File: config.mk
export PLATFORM = asap7
export DESIGN_NAME = fft16_ctrl
export DESIGN_NICKNAME = d
export VERILOG_FILES = /design/src/rtl/fft16_ctrl.sv
export SDC_FILE = /design/constraint.sdc
export NUM_CORES = 1
export LEC_CHECK = 0
export BUFFER_PORTS_ARGS = -buffer_cell BUFx4_ASAP7_75t_R
export CORE_ASPECT_RATIO = 1.75
export CORE_MARGIN = 0.5
export CORE_UTILIZATION = 50
export CORNER = TC
export CTS_BUF_LIST = BUFx8_ASAP7_75t_R
export CTS_CLUSTER_DIAMETER = 10
export DETAILED_ROUTE_END_ITERATION = 6
export PLACE_DENSITY = 0.85
export SKIP_LAST_GASP = 1
export SYNTH_ARGS = -nofsm -noshare
export SYNTH_HDL_FRONTEND = slang
export SYNTH_SLANG_ARGS = --single-unit
File: constraint.sdc
# times in ps, capacitances in fF
create_clock -name clk -period 220 [get_ports clk]
set_input_delay 22 -clock clk [delete_from_list [all_inputs] [get_ports clk]]
set_output_delay 22 -clock clk [all_outputs]
set_load 5 [all_outputs]
File: src/rtl/fft16_ctrl.sv
// fft16_ctrl: sequencing controller for a 16-point R2SDF FFT datapath.
// Tracks the sample index under a global sample enable and decodes the
// per-stage butterfly selects, twiddle ROM addresses, output framing and a
// per-frame saturation flag. All decodes refer to the sample currently on din.
module fft16_ctrl #(
    parameter int N   = 16,
    parameter int LAT = 19
) (
    input  logic       clk,
    input  logic       rst_n,
    input  logic       clr,
    input  logic       in_valid,
    input  logic [3:0] sat_ovf,
    output logic [3:0] bf_sel,
    output logic [2:0] tw_en,
    output logic [2:0] tw_addr0,
    output logic [2:0] tw_addr1,
    output logic [2:0] tw_addr2,
    output logic       out_valid,
    output logic       out_last,
    output logic [3:0] out_idx,
    output logic       frame_ovf,
    output logic       busy
);

    localparam int CW = $clog2(N);

    typedef enum logic [1:0] {
        IDLE = 2'd0,
        FILL = 2'd1,
        RUN  = 2'd2
    } state_t;

    state_t        state_reg, state_next;
    logic [CW-1:0] cnt_reg, cnt_next;
    logic [4:0]    fill_reg, fill_next;
    logic          ovf_acc_reg, ovf_acc_next;
    logic          frame_ovf_reg, frame_ovf_next;

    logic          en;
    logic          any_ovf;
    logic [CW-1:0] co;
    logic [3:0]    idx_rev;
    logic [2:0]    tw_addr_arr [3];

    assign en      = in_valid & ~clr;
    assign any_ovf = |sat_ovf;
    // Output-side index: the sample now on din leaves the FFT LAT samples later.
    assign co      = cnt_reg - CW'(LAT);

    // Per-stage decodes: stage k sees the stream delayed by its offset Lk and
    // alternates fill/butterfly halves of length Dk.
    generate
        for (genvar gi = 0; gi < 4; gi++) begin : g_stage
            localparam int LK = (gi == 0) ? 0 : (gi == 1) ? 9 : (gi == 2) ? 14 : 17;
            localparam int DK = 8 >> gi;
            logic ph;
            assign ph          = 1'((cnt_reg - CW'(LK)) >> (3 - gi));
            assign bf_sel[gi]  = (int'(fill_reg) > LK) ? ph : 1'b0;
            if (gi < 3) begin : g_tw
                // Twiddles go on the differences leaving the feedback delay,
                // i.e. the pass-through half once the delay holds valid data.
                assign tw_en[gi] = (int'(fill_reg) > LK + DK) & ~ph;
                assign tw_addr_arr[gi] = tw_en[gi] ?
                    3'(((cnt_reg - CW'(LK)) & CW'(DK - 1)) << gi) : 3'd0;
            end
        end

        for (genvar gi = 0; gi < 4; gi++) begin : g_rev
            assign idx_rev[gi] = co[3 - gi];
        end
    endgenerate

    assign tw_addr0  = tw_addr_arr[0];
    assign tw_addr1  = tw_addr_arr[1];
    assign tw_addr2  = tw_addr_arr[2];
    // Index is held (not gated by in_valid) so a stall leaves it unchanged.
    assign out_idx   = (state_reg == RUN) ? idx_rev : 4'd0;
    assign frame_ovf = frame_ovf_reg;

    // Next-state logic for the FSM and counters, plus FSM-derived outputs.
    always_comb begin
        state_next     = state_reg;
        cnt_next       = cnt_reg;
        fill_next      = fill_reg;
        ovf_acc_next   = ovf_acc_reg;
        frame_ovf_next = frame_ovf_reg;
        busy           = (state_reg != IDLE);
        out_valid      = en & (state_reg == RUN);
        out_last       = out_valid & (co == CW'(N - 1));

        if (clr) begin
            state_next     = IDLE;
            cnt_next       = '0;
            fill_next      = '0;
            ovf_acc_next   = 1'b0;
            frame_ovf_next = 1'b0;
        end else if (in_valid) begin
            cnt_next  = cnt_reg + 1'b1;
            fill_next = (fill_reg == 5'(LAT)) ? fill_reg : fill_reg + 5'd1;
            case (state_reg)
                IDLE:    state_next = FILL;
                FILL:    if (fill_reg == 5'(LAT - 1)) state_next = RUN;
                RUN:     state_next = RUN;
                default: state_next = IDLE;
            endcase
            // The frame boundary sample's own overflow belongs to the closing frame.
            if (out_last) begin
                ovf_acc_next   = 1'b0;
                frame_ovf_next = ovf_acc_reg | any_ovf;
            end else begin
                ovf_acc_next   = ovf_acc_reg | any_ovf;
            end
        end
    end

    // State and counter registers with asynchronous active-low reset.
    always_ff @(posedge clk or negedge rst_n) begin
        if (!rst_n) begin
            state_reg     <= IDLE;
            cnt_reg       <= '0;
            fill_reg      <= '0;
            ovf_acc_reg   <= 1'b0;
            frame_ovf_reg <= 1'b0;
        end else begin
            state_reg     <= state_next;
            cnt_reg       <= cnt_next;
            fill_reg      <= fill_next;
            ovf_acc_reg   <= ovf_acc_next;
            frame_ovf_reg <= frame_ovf_next;
        end
    end

endmodule

==> results of run 1 <==
==> final cells by class <==
class | count | share of cell area
tie | 16 | 0.0292
multi-input combinational | 75 | 0.351
tap | 52 | 0.0633
timing repair buffer | 63 | 0.291
clock inverter | 1 | 0.00183
inverter | 16 | 0.0359
sequential | 13 | 0.206
clock buffer | 3 | 0.0219
==> cells by family after synthesis <==
| logic type | synth area share |
|---|---|
| AOI/OAI and AO/OA | 0.131 |
| DFF | 0.331 |
| xor gates and xnor gates | 0.0676 |
| and+or+nand+nor | 0.332 |
| other | 0.00588 |
| buffers and inverters | 0.132 |
==> routing by layer <==
metal	wire length, µm	vias up	global-route usage
M4	33	29	0.0227
M3	219	98	0.271
M6	0	0	0
M5	20	0	0.0576
M1	-	498	-
M7	0	-	0
M2	106	697	0.221
==> placed cells by master (no fill, tap or decap), drive strengths merged <==
cell | synthesis | layout
NOR3 | 1 | 1
AOI21 | 2 | 2
OA211 | 2 | 2
AND4 | 2 | 2
DFFASRHQN | 13 | 13
OAI21 | 3 | 3
AOI211 | 1 | 1
AND5 | 1 | 1
TIEHI | 1 | 13
INV | 16 | 17
AND3 | 11 | 11
AND2 | 10 | 10
NOR2 | 8 | 8
OA21 | 6 | 6
AO21 | 4 | 4
TIELO | 1 | 3
XNOR2 | 6 | 6
NAND2 | 5 | 5
BUF | 12 | 66
OR4 | 3 | 3
OR3 | 10 | 10
==> path summary, 6_finish.rpt <==
| path | from | cells after the start | slack [ps] | end |
|---|---|---|---|---|
| hold reg to reg | frame_ovf | 1 | 65 | frame_ovf |
| min in group asynchronous | rst_n | 3 | 21 | cnt_reg[3] |
| hold / removal | clr | 3 | 15 | frame_ovf |
| setup / recovery | fill_reg[3] | 5 | -44 | tw_addr0[2] |
| setup reg to reg | cnt_reg[1] | 6 | -10 | cnt_reg[3] |
| max in group asynchronous | rst_n | 3 | 184 | fill_reg[0] |
==> power by group through the flow <==
stage	Sequential (W)	Clock, W	Combinational [W]
after floorplan	0.0000496	0	0.0000292
after global placement	0.0000497	0	0.0000384
after detailed placement	0.0000498	0	0.0000391
after CTS	0.0000484	0.0000718	0.0000518
after global routing	0.0000487	0.0000744	0.0000562
final	0.0000485	0.0000715	0.0000544
==> critical path, stage by stage, from the launching register on <==
cell and delay (ps):
DFFASRHQNx1 69, BUFx3 30, AO21x1 24, AO21x2 33
NOR2x1 18, BUFx6f 22
==> metrics by stage <==
stage	worst slack (ps)	util	hold WS [ps]	std cells
6_report	-43.7	0.842	14.6	239
5_1_grt	-47.2	0.842	15.1	239
4_1_cts	-38.4	0.824	14.8	236
3_5_place_dp	-5.65	0.708	28.0	214
3_3_place_gp	-4.19	0.708	27.7	214
2_1_floorplan	-1.78	-	0.837	132
==> synth_stat cells, drive strengths merged <==
master	count	share of area
AND2	10	0.067
AND3	11	0.065
AND4	2	0.015
AND5	1	0.020
AO21	4	0.024
AOI21	2	0.016
AOI211	1	0.012
BUF	12	0.081
DFFASRHQN	13	0.33
INV	16	0.051
NAND2	5	0.029
NOR2	8	0.047
NOR3	1	0.011
OA21	6	0.041
OA211	2	0.016
OAI21	3	0.024
OR3	10	0.059
OR4	3	0.021
TIEHI	1	0.0029
TIELO	1	0.0029
XNOR2	6	0.068
==> timing repair <==
item,CTS,global route
hold endpoints to repair,14,0
setup buffers,16,6
gates cloned,0,0
pin swaps,11,12
hold buffers,3,0
endpoints found under the setup margin,21,23
resized for setup,47,10
==> run metrics, run 1 <==
initial core utilization=0.524; PD cells=7290 nW/µm²; GP Congestion=0.489; Post-Syn Area=14.9 µm²; multi-input logic area=8.40 µm²; I/O pin count=32; clock-pin slew on the worst setup and hold paths=12 ps; crit start category=register; number of fill cells=107; Finished Cell Area=23.9 µm²; clock latency on the worst-skew pair=43 ps; final setup fails=22; overall power=0.000174 W; Cell variety after synth=28; max reg flops=5; Crit path arrival time=242 ps; Routed Antenna Nets=0; Routed WL per cell=1.59 µm; Yosys warnings=1; Required @ worst endpoint=198 ps; ratio of cells with drive above 1 in the final layout=0.529; Min-Delay Path Class=in2reg; sw frac=0.306; GR Util All Layers=0.120; drt pass-1 iters=2; Worst Tran Pin Value=60.7 ps; Int Power=0.000121 W; Cell Rows=26; Die Area=42.1 µm²; H-tree Lvls=1; clock network fraction of total power=0.410; antenna cells=0; Setup WS post-layout=-43.7 ps; core area=28.4 µm²; CTS Root Cell=BUFx8; Flop pwr share=0.278; largest net degree at the start of global routing=14; Max Clk Rate=3790 MHz; minimum clock period=264 ps; 1st-iter DRT viols=10; Leak=27.5 nW; final cycle utilization of the critical path=1.20; Post-DP Area=20.1 µm²; part of the power in combinational logic=0.312; CTS buffer count=3; run status=finished, violations left; via count=1,322; Worst Setup End Kind=primary output; violated checks=setup timing; Critical Path Fanout Max=4; clk sinks=13; DP HPWL=258 µm; Synth Instances=118; # DRC=0; unrepaired setup endpoints after global routing=true; max cap viols=0; clk_skew=1.21 ps; WL final=379 µm; Final Hold Viols=0; total grt overflow=0; Yosys reg bits=13; input/output buffers=28; Nets=196; flip-flop and latch area=4.93 µm²; worst vdd ir=3020 µV; die width=5.12 µm; vias per cell=5.53; Seq/Total Area, Yosys=0.331; Final Slew Violations=0; die height=8.22 µm; Setup TNS Final=-583 ps; worst rel slew slack=0.810; Setup CP Type=reg2out; Switch Pwr=0.0000534 W; TritonCTS clock tree=built; vias in the first global route=1,335; area growth from synthesis to layout=60.8%; first-pass GRT wire length=591 µm; Max clock buf depth=2; Syn Area/Cell=0.126 µm²
Power figures use the tool's default switching activity.
==> inputs of run 2 (changes only) <==
REMOVE_ABC_BUFFERS = 1   (was not set)
==> run metrics, run 2 (same netlist as run 1, synthesis figures left out) <==
run status=finished, violations left; violated checks=setup timing; FF-to-FF Start=cnt_reg[0]; clock network fraction of total power=0.413; via count=1,339; ratio of cells with drive above 1 in the final layout=0.526; clk sinks=13; H-tree Lvls=1; M3 wire len=232 µm; clk_skew=1.24 ps; total grt overflow=0; PD cells=7260 nW/µm²; Routed Antenna Nets=0; Hold Path Stages=2; input/output buffers=28; Cell Rows=26; vias in the first global route=1,299; wire length on M2=105 µm; Critical Path Fanout Max=6; Max stage delay on crit path=77 ps; 1st-iter DRT viols=6; worst rel slew slack=0.816; placed cells=219; Crit path arrival time=244 ps; Worst Tran Pin Value=58.8 ps; max reg flops=5; GR Util All Layers=0.118; Place WS=-3.41 ps; Most Frequent Cell on Critical Path=AND2x2; TritonCTS clock tree=built; Min-Delay Path Class=in2reg; worst vdd ir=2770 µV; largest net degree at the start of global routing=14; final cycle utilization of the critical path=1.21; part of the power in combinational logic=0.305; max cap viols=0; initial core utilization=0.524; Max clock buf depth=2; CP Capture Point=tw_addr1[1]; Nets=199; sw frac=0.306; reg2reg path depth=6; Setup CP Type=reg2out; worst flop-to-flop path endpoint=cnt_reg[3]; CP max stage cell=DFFASRHQNx1; minimum clock period=266 ps; Reg2Reg Setup Slack=-17 ps; most common cell after layout, fill and taps aside=BUFx3; Routed WL per cell=1.60 µm; Setup WS post-layout=-46.0 ps; DP HPWL=261 µm; clock-pin slew on the worst setup and hold paths=12 ps; vias per cell=5.53; antenna cells=0; core area=28.4 µm²; Required @ worst endpoint=198 ps; clock latency on the worst-skew pair=43 ps; # DRC=0; most frequent cells in the layout=BUFx3, BUFx6f, DFFASRHQNx1, TIEHIx1, INVx1; area growth from synthesis to layout=61.1%; Final Hold Viols=0; Int Power=0.000121 W; crit start category=register; Final Slew Violations=0; I/O pin count=32; unrepaired setup endpoints after global routing=true; Setup TNS Final=-613 ps; Worst Setup End Kind=primary output; drt pass-1 iters=2; first-pass GRT wire length=571 µm; Flop pwr share=0.282; Max Clk Rate=3760 MHz; CTS buffer count=3; final setup fails=20; WL final=386 µm; GP Congestion=0.496; Finished Layout Cells=242; M4 routed wirelength=37 µm; CP Launch Point=cnt_reg[1]; die width=5.12 µm; Die Area=42.1 µm²; Switch Pwr=0.0000533 W; die height=8.22 µm; CP Cell Sequence=AND2x2 -> XNOR2x1 -> AOI21x1 -> AND2x2 -> BUFx6f; Leak=27.6 nW; overall power=0.000174 W; CTS Root Cell=BUFx8
## run 2: changes by cell type in the layout (fill, tap and decap cells not counted), sizes merged
cell / delta
BUF: +3
## run 2: worst max-delay path: cells and delay by family, from the launching register on
family / cells / cell delay, ps
compound gates: 1 / 20
flops: 1 / 77
buf+inv: 1 / 19
simple gates: 2 / 58
xor+xnor: 1 / 24
## run 2: repair_timing
action / CTS / global route
pin swaps: 15 / 7
gates resized for setup: 44 / 3
endpoints found under the setup margin: 19 / 21
setup buffers: 14 / 3
hold buffers: 2 / 0
hold endpoints to repair: 13 / 0
## run 2: worst min-delay path by stage
stage                  end  slack, ps  startpoint
2_1_floorplan   cnt_reg[0]        0.8       rst_n
3_3_place_gp     frame_ovf         27       rst_n
3_5_place_dp   ovf_acc_reg         27       rst_n
4_1_cts          frame_ovf        0.2         clr
5_1_grt          frame_ovf        0.3         clr
6_report         frame_ovf        0.3         clr
## run 2: through the flow
stage | hold WS (ps) | util | area [µm²]
6_report | 0.291 | 0.844 | 24.0
2_1_floorplan | 0.837 | - | 14.3
5_1_grt | 0.315 | 0.844 | 24.0
4_1_cts | 0.165 | 0.829 | 23.6
3_5_place_dp | 27.2 | 0.721 | 20.5
3_3_place_gp | 27.2 | 0.721 | 20.5
## run 2: power groups by stage
| stage | sequential, W | combinational, W | clock, W |
|---|---|---|---|
| final | 0.0000492 | 0.0000531 | 0.0000720 |
| after floorplan | 0.0000521 | 0.0000216 | 0 |
| after global routing | 0.0000494 | 0.0000548 | 0.0000747 |
| after detailed placement | 0.0000499 | 0.0000413 | 0 |
| after global placement | 0.0000497 | 0.0000406 | 0 |
| after CTS | 0.0000491 | 0.0000488 | 0.0000714 |
## run 2: final cells by class
class                           instances  area (µm²)
Tap cell                               52        1.52
Sequential cell                        13        4.93
Clock buffer                            3       0.525
Fill cell                              99        4.45
Timing Repair Buffer                   66        7.20
Tie cell                               16       0.700
Multi-Input combinational cell         75        8.27
Clock inverter                          1      0.0437
Inverter                               16       0.802
## run 2: metal layers
| metal | part of all wire | vias up | track usage |
|---|---|---|---|
| M7 | 0 | - | 0 |
| M6 | 0 | 0 | 0 |
| M5 | 0.028 | 0 | 0.0354 |
| M4 | 0.096 | 16 | 0.0295 |
| M3 | 0.60 | 106 | 0.274 |
| M2 | 0.27 | 713 | 0.220 |
| M1 | - | 504 | - |
==> inputs of run 3 (changes only) <==
--- a/config.mk
+++ b/config.mk
@@ -17,2 +17,3 @@
 export REMOVE_ABC_BUFFERS = 1
+export SETUP_SLACK_MARGIN = 30.0
 export SKIP_LAST_GASP = 1
==> constraint.sdc (replaced) <==
# times in ps, capacitances in fF
create_clock -name clk -period 220 [get_ports clk]
set_input_delay 11 -clock clk [delete_from_list [all_inputs] [get_ports clk]]
set_output_delay 11 -clock clk [all_outputs]
set_load 5 [all_outputs]
==> run metrics, run 3 (same netlist as run 1, synthesis figures left out) <==
final cycle utilization of the critical path=1.13; wire length on M2=119 µm; vias in the first global route=1,348; Setup CP Type=reg2out; initial core utilization=0.524; number of fill cells=101; # DRC=0; Max Clk Rate=4040 MHz; clk sinks=13; via count=1,405; Required @ worst endpoint=209 ps; TritonCTS clock tree=built; Nets=202; Critical Path Fanout Max=4; run status=finished, violations left; GP Congestion=0.494; total grt overflow=0; ratio of cells with drive above 1 in the final layout=0.565; violated checks=setup timing; DP HPWL=240 µm; M3 wire len=269 µm; CP delay by family, top=flip-flops; die height=8.22 µm; Layout Utilization=0.875; Buf+Inv Stages, Crit Path=1; worst vdd ir=3270 µV; clock latency on the worst-skew pair=43 ps; die width=5.12 µm; Post-DP Area=19.6 µm²; core area=28.4 µm²; max cap viols=0; largest net degree at the start of global routing=14; Routed WL per cell=1.82 µm; Die Area=42.1 µm²; PD cells=7380 nW/µm²; input/output buffers=28; crit start category=register; Final Slew Violations=0; clock-pin slew on the worst setup and hold paths=13 ps; CTS buffer count=3; final setup fails=23; clk_skew=1.06 ps; CP Cell Sequence=AND2x2 -> AO21x1 -> AO21x2 -> NOR2x1 -> BUFx6f; minimum clock period=248 ps; Max stage delay on crit path=65 ps; I/O pin count=32; first-pass GRT wire length=661 µm; H-tree Lvls=1; vias per cell=5.73; M4 routed wirelength=46 µm; Top Metal Used=M5; Finished Cell Area=24.9 µm²; CP max stage cell=DFFASRHQNx1; most common cell after layout, fill and taps aside=BUFx6f; CTS Root Cell=BUFx8; drt pass-1 iters=3; Cell Rows=26; Final Hold Viols=0; Setup WS post-layout=-27.5 ps; Routed Antenna Nets=0; area growth from synthesis to layout=67.1%; flip-flop and latch area=4.93 µm²; Crit path arrival time=237 ps; worst rel slew slack=0.712; 1st-iter DRT viols=7; Min-Delay Path Class=in2reg; most frequent cells in the layout=BUFx6f, BUFx3, DFFASRHQNx1, TIEHIx1; Worst Tran Pin Value=92.3 ps; GR Util All Layers=0.137; Worst Setup End Kind=primary output; unrepaired setup endpoints after global routing=true; Leak=29.3 nW; max reg flops=5; Max clock buf depth=2; antenna cells=0; multi-input logic area=8.38 µm²; WL final=446 µm
-- run 3: changes by cell type in the layout (fill, tap and decap cells not counted) --
cell / previous run / this run
BUFx6f: 22 / 29
BUFx3: 31 / 27
INVx1: 12 / 8
BUFx4: 10 / 8
INVx3: 0 / 2
NAND2x1: 4 / 2
NAND2x2: 1 / 3
BUFx2: 2 / 3
BUFx4f: 1 / 2
INVx2: 4 / 5
INVx4: 1 / 2
-- run 3: final timing paths --
path	start	end	slack [ps]	cells after the start
max in group asynchronous	rst_n	cnt_reg[2]	193	3
worst min register to register	frame_ovf	frame_ovf	70	1
worst min-delay path	clr	cnt_reg[1]	7	3
worst max register to register	fill_reg[0]	fill_reg[2]	-19	7
worst max-delay path	fill_reg[2]	tw_addr0[2]	-28	5
min in group asynchronous	rst_n	ovf_acc_reg	10	3
-- run 3: timing repair --
action,CTS,global route
setup buffers,22,6
endpoints found under the setup margin,30,33
hold buffers,3,0
hold endpoints to repair,15,0
cloned,0,0
gates resized for setup,61,8
pin swaps,27,9
-- run 3: layout make-up --
type,count,share of cell area
Clock buffer,3,0.0211
Clock inverter,1,0.00234
Inverter,16,0.0363
Multi-Input combinational cell,75,0.337
Sequential cell,13,0.198
Tap cell,52,0.0610
Tie cell,16,0.0281
Timing Repair Buffer,69,0.316
-- run 3: power by group --
part / leakage, nW / total (W) / internal, W / switching, W
combinational: 26.6 / 0.0000614 / 0.0000317 / 0.0000297
sequential: 1.94 / 0.0000482 / 0.0000462 / 0.00000199
clock: 0.767 / 0.0000740 / 0.0000474 / 0.0000267
-- run 3: per-stage QoR --
stage          hold WS [ps]  setup slack, ps   power, W  setup TNS (ps)  cells
2_1_floorplan         -10.2            -17.8  0.0000738           -32.7    120
3_3_place_gp           16.8             4.99  0.0000857               0    210
3_5_place_dp           17.0            0.881  0.0000864               0    210
4_1_cts                4.49            -24.0   0.000177            -339    239
5_1_grt                6.11            -32.3   0.000187            -499    245
6_report               6.80            -27.5   0.000184            -419    245
-- run 3: worst min-delay path, stage by stage --
cell	delay (ps)
BUFx2	14
BUFx4	26
NOR2x1	12
-- run 3: per-layer routing --
metal / track usage / vias up
M7: 0 / -
M6: 0 / 0
M5: 0.0324 / 0
M4: 0.0364 / 19
M3: 0.322 / 115
M2: 0.258 / 763
M1: - / 508
